**src/rtl/float10_pkg.sv**
```systemverilog
// Float10 format constants, driver state encoding and fixed<->float10 conversions.
package float10_pkg;

    localparam int unsigned FIX_W    = 12;
    localparam int unsigned F10_W    = 10;
    localparam int unsigned SIGN_BIT = 9;
    localparam int unsigned EXP_MSB  = 8;
    localparam int unsigned EXP_LSB  = 5;
    localparam int unsigned EXP_W    = 4;
    localparam int unsigned MAN_W    = 5;
    localparam int unsigned BIAS     = 7;

    localparam logic [FIX_W-1:0] SAT_POS = 12'h7FF;
    localparam logic [FIX_W-1:0] SAT_NEG = 12'h800;

    typedef enum logic [2:0] {
        ST_IDLE,
        ST_CLEAR,
        ST_ENCODE,
        ST_KICK,
        ST_WAIT,
        ST_DECODE,
        ST_HOLD
    } drv_state_t;

    // Magnitudes below 1<<MAN_W have no full mantissa and flush to zero.
    function automatic logic [F10_W-1:0] f10_encode(input logic [FIX_W-1:0] x);
        logic [FIX_W-1:0] mag;
        logic [EXP_W-1:0] p;
        logic [MAN_W-1:0] man;
        logic [F10_W-1:0] res;
        mag = x[FIX_W-1] ? (~x + FIX_W'(1)) : x;
        p   = '0;
        for (int i = 0; i < int'(FIX_W); i++) begin
            if (mag[i]) p = EXP_W'(i);
        end
        man = '0;
        res = '0;
        if (mag >= FIX_W'(32)) begin
            man = MAN_W'(mag >> (32'(p) - MAN_W));
            res = {x[FIX_W-1], EXP_W'(32'(p) + BIAS - (FIX_W - 1)), man};
        end
        return res;
    endfunction

    function automatic logic [FIX_W-1:0] f10_decode(input logic [F10_W-1:0] f);
        logic [EXP_W-1:0] e;
        logic [23:0]      mag;
        logic [FIX_W-1:0] lo;
        logic [FIX_W-1:0] res;
        e   = f[EXP_MSB:EXP_LSB];
        mag = '0;
        if (e != '0) mag = 24'({1'b1, f[MAN_W-1:0]}) << (32'(e) + (FIX_W - 1) - BIAS - MAN_W);
        lo  = mag[FIX_W-1:0];
        if (e == '0)
            res = '0;
        else if (!f[SIGN_BIT])
            res = (mag > 24'(SAT_POS)) ? SAT_POS : lo;
        else
            res = (mag > 24'(SAT_NEG)) ? SAT_NEG : (~lo + FIX_W'(1));
        return res;
    endfunction

endpackage

```
**src/rtl/float10_codec.sv**
```systemverilog
// Stateless fixed-point <-> float10 converter pair.
module float10_codec
    import float10_pkg::*;
(
    input  logic [FIX_W-1:0] i_fix,
    output logic [F10_W-1:0] o_f10_c,
    input  logic [F10_W-1:0] i_f10,
    output logic [FIX_W-1:0] o_fix_c
);

    assign o_f10_c = f10_encode(i_fix);
    assign o_fix_c = f10_decode(i_f10);

endmodule

```
**src/rtl/fir_stream_driver.sv**
```systemverilog
// Stream front/back end for a float10 FIR: encode, start filter, await completion edge, decode.
module fir_stream_driver
    import float10_pkg::*;
#(
    parameter int unsigned TIMEOUT   = 1024,
    parameter int unsigned EN_CYCLES = 2
) (
    input  logic             i_clk_fast,
    input  logic             i_rst,
    input  logic [FIX_W-1:0] i_in_data,
    input  logic             i_in_valid,
    output logic             o_in_ready,
    input  logic             i_flush,
    output logic             o_fir_en,
    output logic             o_fir_clr,
    output logic [F10_W-1:0] o_fir_in,
    input  logic [F10_W-1:0] i_fir_out,
    input  logic             i_fir_out_avl,
    output logic [FIX_W-1:0] o_out_data,
    output logic             o_out_valid,
    input  logic             i_out_ready,
    output logic             o_timeout_err
);

    localparam int unsigned TO_W = (TIMEOUT > 1) ? $clog2(TIMEOUT) : 1;
    localparam int unsigned EN_W = (EN_CYCLES > 1) ? $clog2(EN_CYCLES) : 1;

    drv_state_t       r_state;
    logic [FIX_W-1:0] r_sample;
    logic [F10_W-1:0] r_fir_in;
    logic [F10_W-1:0] r_fir_out;
    logic [FIX_W-1:0] r_out_data;
    logic             r_in_ready;
    logic             r_out_valid;
    logic             r_fir_en;
    logic             r_fir_clr;
    logic             r_timeout_err;
    logic             r_armed;
    logic [TO_W-1:0]  r_to_cnt;
    logic [EN_W-1:0]  r_en_cnt;
    logic [F10_W-1:0] w_enc;
    logic [FIX_W-1:0] w_dec;

    float10_codec u_codec (
        .i_fix   (r_sample),
        .o_f10_c (w_enc),
        .i_f10   (r_fir_out),
        .o_fix_c (w_dec)
    );

    // Outputs are set on the transition into the state that owns them.
    always_ff @(posedge i_clk_fast) begin
        if (i_rst) begin
            r_state       <= ST_IDLE;
            r_sample      <= '0;
            r_fir_in      <= '0;
            r_fir_out     <= '0;
            r_out_data    <= '0;
            r_in_ready    <= 1'b1;
            r_out_valid   <= 1'b0;
            r_fir_en      <= 1'b0;
            r_fir_clr     <= 1'b0;
            r_timeout_err <= 1'b0;
            r_armed       <= 1'b0;
            r_to_cnt      <= '0;
            r_en_cnt      <= '0;
        end else begin
            case (r_state)
                ST_IDLE: begin
                    if (i_flush) begin
                        r_fir_clr  <= 1'b1;
                        r_in_ready <= 1'b0;
                        r_state    <= ST_CLEAR;
                    end else if (i_in_valid && r_in_ready) begin
                        r_sample   <= i_in_data;
                        r_in_ready <= 1'b0;
                        r_state    <= ST_ENCODE;
                    end
                end
                ST_CLEAR: begin
                    r_fir_clr  <= 1'b0;
                    r_in_ready <= 1'b1;
                    r_state    <= ST_IDLE;
                end
                ST_ENCODE: begin
                    r_fir_in <= w_enc;
                    r_fir_en <= 1'b1;
                    r_en_cnt <= '0;
                    r_state  <= ST_KICK;
                end
                ST_KICK: begin
                    r_to_cnt <= '0;
                    r_armed  <= 1'b0;
                    if (r_en_cnt == EN_W'(EN_CYCLES - 1)) begin
                        r_fir_en <= 1'b0;
                        r_state  <= ST_WAIT;
                    end else begin
                        r_en_cnt <= r_en_cnt + EN_W'(1);
                    end
                end
                // A stale high level must drop (arm) before a high counts as completion.
                ST_WAIT: begin
                    if (r_armed && i_fir_out_avl) begin
                        r_fir_out <= i_fir_out;
                        r_state   <= ST_DECODE;
                    end else if (r_to_cnt == TO_W'(TIMEOUT - 1)) begin
                        r_timeout_err <= 1'b1;
                        r_in_ready    <= 1'b1;
                        r_state       <= ST_IDLE;
                    end else begin
                        r_to_cnt <= r_to_cnt + TO_W'(1);
                        if (!i_fir_out_avl) r_armed <= 1'b1;
                    end
                end
                ST_DECODE: begin
                    r_out_data  <= w_dec;
                    r_out_valid <= 1'b1;
                    r_state     <= ST_HOLD;
                end
                ST_HOLD: begin
                    if (i_out_ready) begin
                        r_out_valid <= 1'b0;
                        r_in_ready  <= 1'b1;
                        r_state     <= ST_IDLE;
                    end
                end
                default: begin
                    r_fir_en    <= 1'b0;
                    r_fir_clr   <= 1'b0;
                    r_out_valid <= 1'b0;
                    r_in_ready  <= 1'b1;
                    r_state     <= ST_IDLE;
                end
            endcase
        end
    end

    assign o_in_ready    = r_in_ready;
    assign o_out_valid   = r_out_valid;
    assign o_fir_en      = r_fir_en;
    assign o_fir_clr     = r_fir_clr;
    assign o_fir_in      = r_fir_in;
    assign o_out_data    = r_out_data;
    assign o_timeout_err = r_timeout_err;

endmodule

```
**config.mk**
```make
export PLATFORM = asap7
export DESIGN_NAME = fir_stream_driver
export DESIGN_NICKNAME = d
export VERILOG_FILES = /design/src/rtl/float10_pkg.sv /design/src/rtl/float10_codec.sv /design/src/rtl/fir_stream_driver.sv
export SDC_FILE = /design/constraint.sdc
export NUM_CORES = 1
export LEC_CHECK = 0
export BUFFER_PORTS_ARGS = -buffer_cell BUFx2_ASAP7_75t_R
export CAP_MARGIN = 20
export CELL_PAD_IN_SITES_DETAIL_PLACEMENT = 0
export CELL_PAD_IN_SITES_GLOBAL_PLACEMENT = 1
export CORE_ASPECT_RATIO = 0.9
export CORE_UTILIZATION = 47
export CORNER = TC
export CTS_CLUSTER_DIAMETER = 50
export DETAILED_ROUTE_END_ITERATION = 16
export PLACE_DENSITY = 0.81
export SYNTH_ARGS = -nofsm -noshare
export SYNTH_HDL_FRONTEND = slang
export SYNTH_SLANG_ARGS = --single-unit
```
**constraint.sdc**
```tcl
# times in ps, capacitances in fF
create_clock -name i_clk_fast -period 460 [get_ports i_clk_fast]
set_input_delay 69 -clock i_clk_fast [delete_from_list [all_inputs] [get_ports i_clk_fast]]
set_output_delay 69 -clock i_clk_fast [all_outputs]
set_load 0.5 [all_outputs]
```
==> impl_summary.txt, run 1 <==
----------------------------------------------------
[Status]
  Result of the run ... completed

[Yosys]
  Yosys top cell by area ... DFFHQNx1
  Parity-gate share of the synthesized area counting xor and xnor cells ... ~3.9%
  Synth Instances ... roughly 570
  Share of the synthesized area in the top cell type ... roughly 27%
  Most area-consuming cells after synthesis ... DFFHQNx1 27%, AO21x1 6.5%, OA211x2 6.1%
  Number of synthesized register bits ... 63
  Synth Cell Area ... roughly 67 sq um
  Synth async-reset ratio ... 0%
  Most frequently used cell type in the post-synthesis netlist ... INVx1
  Nets in the synthesized netlist ... ~600
  Fraction of the mapped netlist area in compound gates ... 34.32%
  Dominant combinational cell family by area after synthesis ... compound AO/OA/AOI/OAI gates
  Post-synthesis share of cell area spent on full adders, half adders and majority gates ... 0%
  Proportion of synthesized chip area in sequential cells ... ~27%
  Unique masters post-synth ... 45
  Synth Flop Type ... DFFHQNx1
  Mean post-synth cell area ... 0.1169 sq um
  Most instantiated cells after synthesis ... 80 x INVx1, 63 x DFFHQNx1, 50 x AO21x1
  YS warnings ... 1
  Post-synthesis simple-gate area fraction ... approximately 25%

[Clock tree]
  Total of hold buffers inserted after clock tree synthesis ... 0
  CTS Buffer Depth ... 2
  Clock slew at the register clock pins of the worst setup and hold paths ... 21 ps
  Clock tree from TritonCTS ... done
  Number of buffers added by the clock tree synthesis step ... 9
  Post-CTS Setup Bufs ... 0
  Worst-skew pair later-pin latency ... roughly 62 ps
  Total clock sinks ... 63
  Clk Tree Root Cell ... BUFx4
  CTS HTree Levels ... 3

[Floorplan]
  Core outline area ... 138.7 sq um
  Die footprint ... just under 200 sq um
  Number of placement rows ... between 40 and 50
  Y dimension of the die ... between 10 and 15 um
  Starting utilization of the core area ... a little under 50%
  Die X ... about 15 um
  Number of I/O pins ... 55

[Power]
  Sw Pwr ... slightly above 0.3 mW
  Clock network fraction of total power ... between 10% and 20%
  Power per cell area ... around 10000 nW/um^2
  Switching Share ... roughly two fifths
  Proportion of power drawn by flip-flops and latches ... 29.6%
  Static Leakage ... around 73 nW
  Worst supply voltage drop on vdd ... roughly 3.2 mV
  Internal ... about 0.46 mW
  Gate power share ... between 50 and 60%

[Routing]
  Final antenna-violating net count ... 0
  Remaining design rule violation count ... 0
  Wire length after detailed routing ... ~1.4 mm
  Via density per instance ... between 7 and 8
  M2 Routed Length ... approximately 620 um
  Routed M4 length ... approximately 120 um
  Count of vias placed by the detailed router ... approximately 5200
  Initial DRC count ... around 190
  Detailed Routing Iterations Pass 1 ... 4
  M3 routed WL ... 580 um
  Avg WL per Cell ... about 1.9 um

[Timing]
  Worst max-slew margin expressed relative to the limit ... 31.06%
  Sum of negative setup slack ... 0 ps
  Final-report hold violation count ... 0
  Max-slew violation count ... 0
  Setup WS post-layout ... approximately 21 ps
  Unrepaired setup endpoints after global routing ... false
  Final setup fails ... 0
  Fmax ... 2.280 GHz
  Post-route fraction of the period consumed by the critical path ... roughly 95%
  Worst setup skew after layout ... between 3 and 4 ps
  Final Critical Period ... about 440 ps
  Worst slew pin tran ... 220.6 ps

[Critical path]
  Kind of capture point of the worst setup path ... flop
  Category of the worst setup path launch point ... flop
  Critical path type ... reg -> reg
  CP arrival ... 486 ps
  Worst EP required ... 507 ps
  Max FO, Critical Path ... 8

[Placed design]
  Post-Place Cells ... 701
  Total half-perimeter wirelength after legalization and detailed placement ... between 1 and 1.5 mm
  Worst slack at placement ... roughly 21 ps
  RD Place Congestion ... between 0.5 and 0.6
  Port buffer count ... 53

[Cells and area]
  Number of filler cells placed in the layout ... around 760
  Final-stage net count ... ~660
  Layout overhead on the synthesized area ... 10.97%
  Ant. Diodes ... 0
  Share of final-layout standard cells stronger than drive strength 1 ... 36.91%
  Final cell count without fillers ... between 700 and 800

[Global route]
  GRT Resource Usage Total ... 8.614%
  Total global routing overflow ... 0
  Number of global-route vias before repair ... about 4700
  Maximum number of pins on one net before global-route repair ... 36
  First-pass GRT wire length ... 2.195 mm

[Run]
  Max_cap viols ... 0

[Hold path]
  Path class of the lowest-slack min-delay path ... in -> reg

----------------------------------------------------
[worst paths after layout]
path	startpoint	endpoint	slack, ps	cells after the start
worst max-delay path	r_fir_out[5]	o_out_data[8]	21	10
worst max register to register	r_fir_out[5]	o_out_data[8]	21	10
worst min register to register	o_out_data[6]	o_out_data[6]	58	1
worst min-delay path	i_in_data[10]	r_sample[10]	36	2
[cell families after synthesis]
| group | count (synthesis) |
|---|---|
| AOI/OAI and AO/OA | 197 |
| xor gates and xnor gates | 16 |
| buffers and inverters | 110 |
| DFF | 63 |
| other | 1 |
| and+or+nand+nor | 186 |
[power by group through the flow]
| stage | registers (mW) | logic [mW] | clock network [mW] |
|---|---|---|---|
| 2_1_floorplan | 0.226 | 0.372 | 0 |
| 3_3_place_gp | 0.234 | 0.416 | 0 |
| 5_1_grt | 0.229 | 0.442 | 0.128 |
| 4_1_cts | 0.227 | 0.420 | 0.122 |
| 6_report | 0.227 | 0.420 | 0.121 |
| 3_5_place_dp | 0.234 | 0.419 | 0 |
[metal layers]
layer / global-route usage [%] / part of all wire, %
M4: 3.055 / 8.6
M5: 2.313 / 2.5
M7: 0 / 0
M6: 0 / 0
M2: 22.33 / 46
M3: 14.78 / 43
[area by class of cell]
| cell class | instances | area (sq um) | share of cell area, % |
|---|---|---|---|
| Inverter | 81 | 3.558 | 4.785 |
| Sequential cell | 63 | 18.39 | 24.73 |
| Clock inverter | 2 | 0.1458 | 0.1961 |
| Timing Repair Buffer | 75 | 5.788 | 7.786 |
| Tie cell | 1 | 0.04374 | 0.05884 |
| Clock buffer | 13 | 1.516 | 2.040 |
| Tap cell | 82 | 2.391 | 3.216 |
| Multi-Input combinational cell | 399 | 42.52 | 57.19 |
[timing repair]
action / CTS / global route
setup endpoints to repair: 0 / 1
resized for setup: 0 / 1
endpoints found under the hold margin: 0 / 0
[worst max-delay path, stage by stage, from the launching register on]
cell	delay (ps)
DFFHQNx2	81
AND2x2	38
XNOR2x1	27
AND2x2	29
AND2x2	26
OR5x1	56
OR3x1	46
OA31x2	36
OR3x1	30
OA211x2	36
AOI211x1	15
[sequential cells by signal, summed over array words and instances, names as in the netlist, 3 cells and up]
signal,cells
o_fir_in,9
o_out_data,12
r_fir_out,10
r_sample,12
r_state,3
r_to_cnt,10
[per-stage QoR]
stage	power (mW)	hold slack [ps]	util [%]	instance area, sq um
final	0.7676	36.34	53.61	74.34
after global routing	0.7980	29.86	53.61	74.34
after CTS	0.7700	33.86	53.60	74.33
after detailed placement	0.6535	58.81	52.40	72.67
after global placement	0.6498	58.42	52.40	72.67
after floorplan	0.5976	56.38	-	67.00
[cell usage in the layout (no fill, tap or decap), types with 3 or more instances in the layout]
cell type	n
AND2x2	27
AND3x1	27
AO21x1	50
AO21x2	3
AO221x1	9
AO22x1	5
AO32x1	7
AOI211x1	11
AOI21x1	20
AOI22x1	3
BUFx2	54
BUFx3	22
BUFx4	9
DFFHQNx1	62
INVx1	80
NAND2x1	35
NOR2x1	19
OA211x2	35
OA21x2	29
OAI21x1	14
OR2x2	17
OR3x1	38
OR4x1	9
OR5x1	3
XNOR2x2	9
XOR2x2	6
(Power assumes the default switching activity.)
==> run 2, diff against run 1 <==
--- a/config.mk
+++ b/config.mk
@@ -14,7 +14,7 @@
 export CORNER = TC
 export CTS_CLUSTER_DIAMETER = 50
 export DETAILED_ROUTE_END_ITERATION = 16
-export PLACE_DENSITY = 0.81
+export PLACE_DENSITY_LB_ADDON = 0.1
 export SYNTH_ARGS = -nofsm -noshare
 export SYNTH_HDL_FRONTEND = slang
 export SYNTH_SLANG_ARGS = --single-unit
==> impl_summary.txt, run 2 (synthesized netlist as in run 1, its figures left out) <==
----------------------------------------------------
[Floorplan]
  Core outline area ... 138.7 sq um (unchanged)
  Starting utilization of the core area ... 48.31% (unchanged)
  Number of placement rows ... 41 (unchanged)
  Die footprint ... 194.3 sq um (unchanged)
  Die X ... 14.58 um (unchanged)
  Y dimension of the die ... 13.33 um (unchanged)
  Number of I/O pins ... 55 (unchanged)

[Clock tree]
  Post-CTS Setup Bufs ... 0 (unchanged)
  Total clock sinks ... 63 (unchanged)
  CTS HTree Levels ... 3 (unchanged)
  Number of buffers added by the clock tree synthesis step ... 9 (unchanged)
  CTS Buffer Depth ... 2 (unchanged)
  Number of gates given a new drive strength after cts ... 0 (unchanged)
  Clock slew at the register clock pins of the worst setup and hold paths ... 23 ps (+2 ps)
  Clk Tree Root Cell ... BUFx4
  Worst-skew pair later-pin latency ... 64 ps (about the same)
  Total of hold buffers inserted after clock tree synthesis ... 0 (unchanged)
  Clock tree from TritonCTS ... done

[Critical path]
  Crit path buf inv count ... 0 (unchanged)
  Worst EP required ... 506 ps (about the same)
  Largest incremental delay on the critical path ... 82 ps (+2 ps)
  Slowest cell on crit path ... DFFHQNx2
  Category of the worst setup path launch point ... flop
  Kind of capture point of the worst setup path ... flop
  Critical path type ... reg -> reg
  Worst path most repeated cell ... AND2x2
  Source of the worst register-to-register timing path ... r_fir_out[5]
  CP arrival ... 489 ps (+3 ps)
  Cell chain of the critical path ... AND2x2, XNOR2x1, AND2x2, AND2x2, OR5x1, OR3x1, OA31x2, OR3x1, OA211x2, AOI211x1
  Cell family contributing the most delay on the critical path ... simple AND/OR/NAND/NOR gates
  Critical path startpoint ... r_fir_out[5]
  Max FO, Critical Path ... 9 (+1)

[Placed design]
  Port buffer count ... 53 (unchanged)
  RD Place Congestion ... 0.5462 (+1.6%)
  Post-Place Cells ... 701 (unchanged)
  Total half-perimeter wirelength after legalization and detailed placement ... 1.027 mm (-0.88%)

[Cells and area]
  Most common cell after layout, fill and taps aside ... INVx1
  Final cell count without fillers ... 717 (+0.14%)
  Number of filler cells placed in the layout ... 790 (+4.2%)
  Ant. Diodes ... 0 (unchanged)
  Share of final-layout standard cells stronger than drive strength 1 ... 37.01% (+0.099 points)
  Commonest cells after routing, fill and taps aside ... 80 x INVx1, 62 x DFFHQNx1, 54 x BUFx2
  Final-stage net count ... 658 (unchanged)
  Layout overhead on the synthesized area ... 12.21%

[Routing]
  Wire length after detailed routing ... 1.357 mm (+0.44%)
  Remaining design rule violation count ... 0 (unchanged)
  Via density per instance ... 7.268 (-0.79%)
  Final antenna-violating net count ... 0 (unchanged)
  Count of vias placed by the detailed router ... 5211 (-0.65%)
  Avg WL per Cell ... 1.893 um (+0.30%)
  Detailed Routing Iterations Pass 1 ... 4 (unchanged)
  Initial DRC count ... 123 (-36%)

[Power]
  Clock network fraction of total power ... 20.6% (+4.9 points)
  Sw Pwr ... 0.3062 mW (+1.1%)
  Static Leakage ... 74.23 nW (+1.9%)
  Internal ... 0.5070 mW (+9.1%)
  Power per cell area ... 10820 nW/um^2 (+4.8%)
  Gate power share ... 51.5% (-3.2 points)
  Worst supply voltage drop on vdd ... 4.134 mV (+28%)
  Switching Share ... 37.65% (-1.8 points)
  Proportion of power drawn by flip-flops and latches ... 27.9% (-1.7 points)

[Timing]
  Unrepaired setup endpoints after global routing ... false
  Final Critical Period ... 443.2 ps (+4.623 ps)
  Max-slew violation count ... 0 (unchanged)
  Final-report hold violation count ... 0 (unchanged)
  Post-route fraction of the period consumed by the critical path ... 96.35% (+1.0 points)
  Sum of negative setup slack ... 0 ps (unchanged)
  Worst setup skew after layout ... 4.374 ps (+0.7632 ps)
  Fmax ... 2.256 GHz (-1.0%)
  Final setup fails ... 0 (unchanged)
  Worst max-slew margin expressed relative to the limit ... 53.91% (+23 points)
  Worst slew pin tran ... 147.5 ps (-73.12 ps)

[Global route]
  Total global routing overflow ... 0 (unchanged)
  First-pass GRT wire length ... 2.228 mm (+1.5%)
  GRT Resource Usage Total ... 8.779% (+0.16 points)
  Maximum number of pins on one net before global-route repair ... 36 (unchanged)
  Number of global-route vias before repair ... 4583 (-1.6%)

[Hold path]
  Worst Min Path Start ... i_fir_out[0]
  Path class of the lowest-slack min-delay path ... in -> reg

[Run]
  Max_cap viols ... 0 (unchanged)

[Status]
  Result of the run ... completed

----------------------------------------------------
-- run 2: cell types whose count changed in the layout (fill, tap and decap cells not counted) --
cell    delta
BUFx24     +2
INVx3      -2
INVx5      +1
-- run 2: final timing paths --
check	slack (ps)	end	depth (start not counted)
max	17	o_out_data[6]	10
min	35	r_fir_out[0]	2
max reg2reg	17	o_out_data[6]	10
min reg2reg	58	o_out_data[7]	1
-- run 2: power groups by stage --
stage,Clock [mW],Sequential [mW],Combinational [mW]
floorplan,0,0.226,0.372
global placement,0,0.234,0.417
detailed placement,0,0.234,0.419
CTS,0.171,0.226,0.420
global route,0.175,0.228,0.442
finish,0.168,0.227,0.419
-- run 2: layout make-up --
type	instances	area, sq um	area share (%)
Multi-Input combinational cell	399	42.52	56.56
Clock inverter	1	0.1021	0.1358
Clock buffer	15	2.391	3.181
Timing Repair Buffer	75	5.788	7.700
Sequential cell	63	18.39	24.46
Tie cell	1	0.04374	0.05818
Tap cell	82	2.391	3.181
Inverter	81	3.558	4.732
-- run 2: stage by stage --
stage	total power, mW	instance area [sq um]	util (%)	hold slack, ps	setup slack, ps
CTS	0.8168	75.16	54.19	32.00	13.35
global route	0.8453	75.17	54.21	29.39	6.452
floorplan	0.5976	67.00	-	56.38	45.59
finish	0.8132	75.17	54.21	34.99	16.78
global placement	0.6503	72.67	52.40	58.42	27.51
detailed placement	0.6529	72.67	52.40	58.12	21.69
-- run 2: layer usage --
metal / up-vias / wire length [um] / global-route usage [%]
M7: - / 0 / 0
M6: 0 / 0 / 0
M5: 0 / 35 / 2.504
M4: 32 / 118 / 3.055
M3: 255 / 594 / 15.17
M2: 2796 / 609 / 22.55
M1: 2128 / - / -
==> run 3, diff against run 2 <==
--- a/config.mk
+++ b/config.mk
@@ -5,6 +5,7 @@
 export SDC_FILE = /design/constraint.sdc
 export NUM_CORES = 1
 export LEC_CHECK = 0
+export ABC_AREA = 1
 export BUFFER_PORTS_ARGS = -buffer_cell BUFx2_ASAP7_75t_R
 export CAP_MARGIN = 20
 export CELL_PAD_IN_SITES_DETAIL_PLACEMENT = 0
@@ -17,4 +18,6 @@
 export PLACE_DENSITY_LB_ADDON = 0.1
 export SYNTH_ARGS = -nofsm -noshare
 export SYNTH_HDL_FRONTEND = slang
+export SYNTH_HIERARCHICAL = 1
+export SYNTH_MINIMUM_KEEP_SIZE = 0
 export SYNTH_SLANG_ARGS = --single-unit
==> constraint.sdc (replaced) <==
# times in ps, capacitances in fF
create_clock -name i_clk_fast -period 460 [get_ports i_clk_fast]
set_input_delay 69 -clock i_clk_fast [delete_from_list [all_inputs] [get_ports i_clk_fast]]
set_output_delay 69 -clock i_clk_fast [all_outputs]
set_load 10 [all_outputs]
==> impl_summary.txt, run 3 <==
----------------------------------------------------
[Status]
  Result of the run ... completed

[Clock tree]
  Worst-skew pair later-pin latency ... 63 ps (about the same)
  Clock slew at the register clock pins of the worst setup and hold paths ... 23 ps (about the same)
  Clk Tree Root Cell ... BUFx4
  CTS HTree Levels ... 3 (unchanged)
  Post-CTS Setup Bufs ... 0 (unchanged)
  Total clock sinks ... 64 (+1.6%)
  CTS Buffer Depth ... 2 (unchanged)
  Number of buffers added by the clock tree synthesis step ... 9 (unchanged)
  Clock tree from TritonCTS ... done

[Global route]
  Total global routing overflow ... 0 (unchanged)
  GRT Resource Usage Total ... 7.961% (-0.82 points)
  M4 routing resource usage after global routing ... 3.151% (+0.097 points)
  Most used routing layer ... M2
  First-pass GRT wire length ... 2.241 mm (+0.58%)
  Global Route M3 Usage ... 13.59% (-1.6 points)
  Number of global-route vias before repair ... 4973 (+8.5%)
  M2 layer usage reported by global route ... 20.62% (-1.9 points)
  Maximum number of pins on one net before global-route repair ... 48 (+33%)

[Critical path]
  Largest incremental delay on the critical path ... 58 ps (-25 ps)
  Critical path type ... reg -> reg
  Worst EP required ... 511 ps (+5 ps)
  Category of the worst setup path launch point ... flop
  Cell chain of the critical path ... INVx1, BUFx3, OAI21x1, XOR2x2, NOR2x1, OAI21x1, AOI21x1, OAI21x1, NAND2x1, OAI21x1, XNOR2x2, NOR2x2, OAI21x1, NAND2x1, OA21x2, OA21x2
  Worst path most repeated cell ... OAI21x1
  Slowest cell on crit path ... DFFHQNx1
  Length in cells of the worst reg-to-reg path ... 16 (+6)
  CP arrival ... 493 ps (+4 ps)
  Kind of capture point of the worst setup path ... flop
  Max FO, Critical Path ... 6 (-3)

[Placed design]
  Port buffer count ... 54 (+1.9%)
  RD Place Congestion ... 0.5426 (-0.66%)
  Total half-perimeter wirelength after legalization and detailed placement ... 1.050 mm (+2.3%)
  Post-Place Cells ... 801 (+14%)

[Cells and area]
  Most common cell after layout, fill and taps aside ... INVx1
  Ant. Diodes ... 0 (unchanged)
  Layout overhead on the synthesized area ... 11.49%
  Area taken by flip-flops and latches ... 18.66 sq um (+1.5%)
  Final Core Density ... 54.14% (-0.062 points)
  Commonest cells after routing, fill and taps aside ... 106 x INVx1, 83 x OA21x2, 76 x NAND2x1
  Share of final-layout standard cells stronger than drive strength 1 ... 35.02% (-2.0 points)
  Multi-input gate area ... 48.86 sq um (+15%)
  Number of filler cells placed in the layout ... 873 (+11%)
  Final-stage net count ... 754 (+15%)
  Final cell count without fillers ... 817 (+14%)

[Timing]
  Worst Hold Slack ... 35.69 ps (+0.6990 ps)
  Unrepaired setup endpoints after global routing ... false
  Final-report hold violation count ... 0 (unchanged)
  Final setup fails ... 0 (unchanged)
  Worst slew pin tran ... 155.3 ps (+7.785 ps)
  Post-route fraction of the period consumed by the critical path ... 96.11% (-0.25 points)
  Worst setup skew after layout ... 3.806 ps (-0.5681 ps)
  Final Critical Period ... 442.1 ps (-1.136 ps)
  Worst max-slew margin expressed relative to the limit ... 51.48% (-2.4 points)
  Fmax ... 2.262 GHz (+0.26%)
  Max-slew violation count ... 0 (unchanged)
  Sum of negative setup slack ... 0 ps (unchanged)

[Power]
  Switching Share ... 46.25% (+8.6 points)
  Worst supply voltage drop on vdd ... 6.733 mV (+63%)
  Internal ... 0.5127 mW (+1.1%)
  Proportion of power drawn by flip-flops and latches ... 23.8% (-4.1 points)
  Gate power share ... 59.7% (+8.2 points)
  Overall power of the completed layout ... 0.9541 mW (+17%)
  Sw Pwr ... 0.4413 mW (+44%)
  Clock network fraction of total power ... 16.5% (-4.1 points)
  Static Leakage ... 81.59 nW (+9.9%)
  Power per cell area ... 11470 nW/um^2 (+6.1%)

[Hold path]
  Path class of the lowest-slack min-delay path ... in -> reg
  Hold-critical path depth ... 4 (+2)

[Yosys]
  Most frequently used cell type in the post-synthesis netlist ... INVx1
  YS warnings ... 33 (+32)
  Proportion of synthesized chip area in sequential cells ... 25.02% (-2.4 points)
  Synth Cell Area ... 74.59 sq um (+11%)
  Synth Flop Type ... DFFHQNx1
  Mean post-synth cell area ... 0.1118 sq um (-4.4%)
  Synth async-reset ratio ... 0% (unchanged)
  Most area-consuming cells after synthesis ... DFFHQNx1 25%, OA21x2 11%, NAND2x1 8.9%
  Unique masters post-synth ... 32 (-29%)
  Nets in the synthesized netlist ... 695 (+16%)
  Yosys top cell by area ... DFFHQNx1
  Number of synthesized register bits ... 64 (+1.6%)
  Most instantiated cells after synthesis ... 108 x INVx1, 83 x OA21x2, 76 x NAND2x1
  Share of the synthesized area in the top cell type ... 25.02% (-2.4 points)
  Synth Instances ... 667 (+16%)

[Routing]
  Wire length after detailed routing ... 1.311 mm (-3.4%)
  Initial DRC count ... 71 (-42%)
  Remaining design rule violation count ... 0 (unchanged)
  Avg WL per Cell ... 1.605 um (-15%)
  Final antenna-violating net count ... 0 (unchanged)
  Count of vias placed by the detailed router ... 5204 (-0.13%)
  Detailed Routing Iterations Pass 1 ... 2 (-2)
  Via density per instance ... 6.370 (-12%)

[Floorplan]
  Die footprint ... 213.2 sq um (+9.7%)
  Starting utilization of the core area ... 48.56% (+0.25 points)
  Number of placement rows ... 43 (+4.9%)
  Number of I/O pins ... 55 (unchanged)
  Y dimension of the die ... 13.95 um (+4.7%)
  Core outline area ... 153.6 sq um (+11%)
  Die X ... 15.28 um (+4.8%)

[Run]
  Max_cap viols ... 0 (unchanged)

----------------------------------------------------
[run 3: path summary, 6_finish.rpt]
check	start	to	slack [ps]
setup / recovery	r_sample[0]	o_fir_in[0]	18
hold / removal	i_fir_out_avl	r_armed	36
setup reg to reg	r_sample[0]	o_fir_in[0]	18
hold reg to reg	o_timeout_err	o_timeout_err	54
[run 3: cell families (layout without fill, tap and decap cells)]
kind of cell	count (synthesis)	in the layout	share of synthesized area, %
xor+xnor	22	22	4.730
other cells	1	1	0.05864
flops	64	64	25.02
buf+inv	139	203	9.421
compound gates	213	213	30.98
simple gates	228	228	29.79
[run 3: through the flow]
stage | setup slack (ps) | cell area, sq um
floorplan | 16.93 | 74.59
global placement | 16.04 | 80.74
detailed placement | 6.344 | 80.74
CTS | 4.913 | 83.08
global route | 0.3725 | 83.16
finish | 17.91 | 83.16
[run 3: worst max-delay path: cells and delay by family, from the launching register on]
family | cells | cell delay (ps)
AOI/OAI and AO/OA | 8 | 153
xor gates and xnor gates | 2 | 104
and+or+nand+nor | 4 | 62
DFF | 1 | 58
buffers and inverters | 2 | 51
[run 3: area by class of cell]
cell class	instances	area share, %
Multi-Input combinational cell	463	58.75
Clock inverter	2	0.1753
Clock buffer	14	2.630
Sequential cell	64	22.44
Tie cell	1	0.05259
Timing Repair Buffer	68	6.346
Tap cell	86	3.015
Inverter	119	6.592
[run 3: per-layer routing]
layer / up-vias / wire length (um)
M1: 2235 / -
M2: 2759 / 630
M3: 180 / 551
M4: 30 / 104
M5: 0 / 24
M6: 0 / 0
M7: - / 0
[run 3: what timing repair did]
| action | in CTS | in global routing |
|---|---|---|
| resized for setup | 0 | 4 |
| hold buffers | 0 | 0 |
| endpoints found under the hold margin | 0 | 0 |
| endpoints found under the setup margin | 0 | 9 |
[run 3: power groups by stage]
stage                     sequential, mW  clock [mW]  combinational [mW]
final                              0.227       0.158               0.570
after global routing               0.228       0.166               0.601
after CTS                          0.227       0.161               0.571
after detailed placement           0.234           0               0.570
after global placement             0.234           0               0.567
after floorplan                    0.232           0               0.510
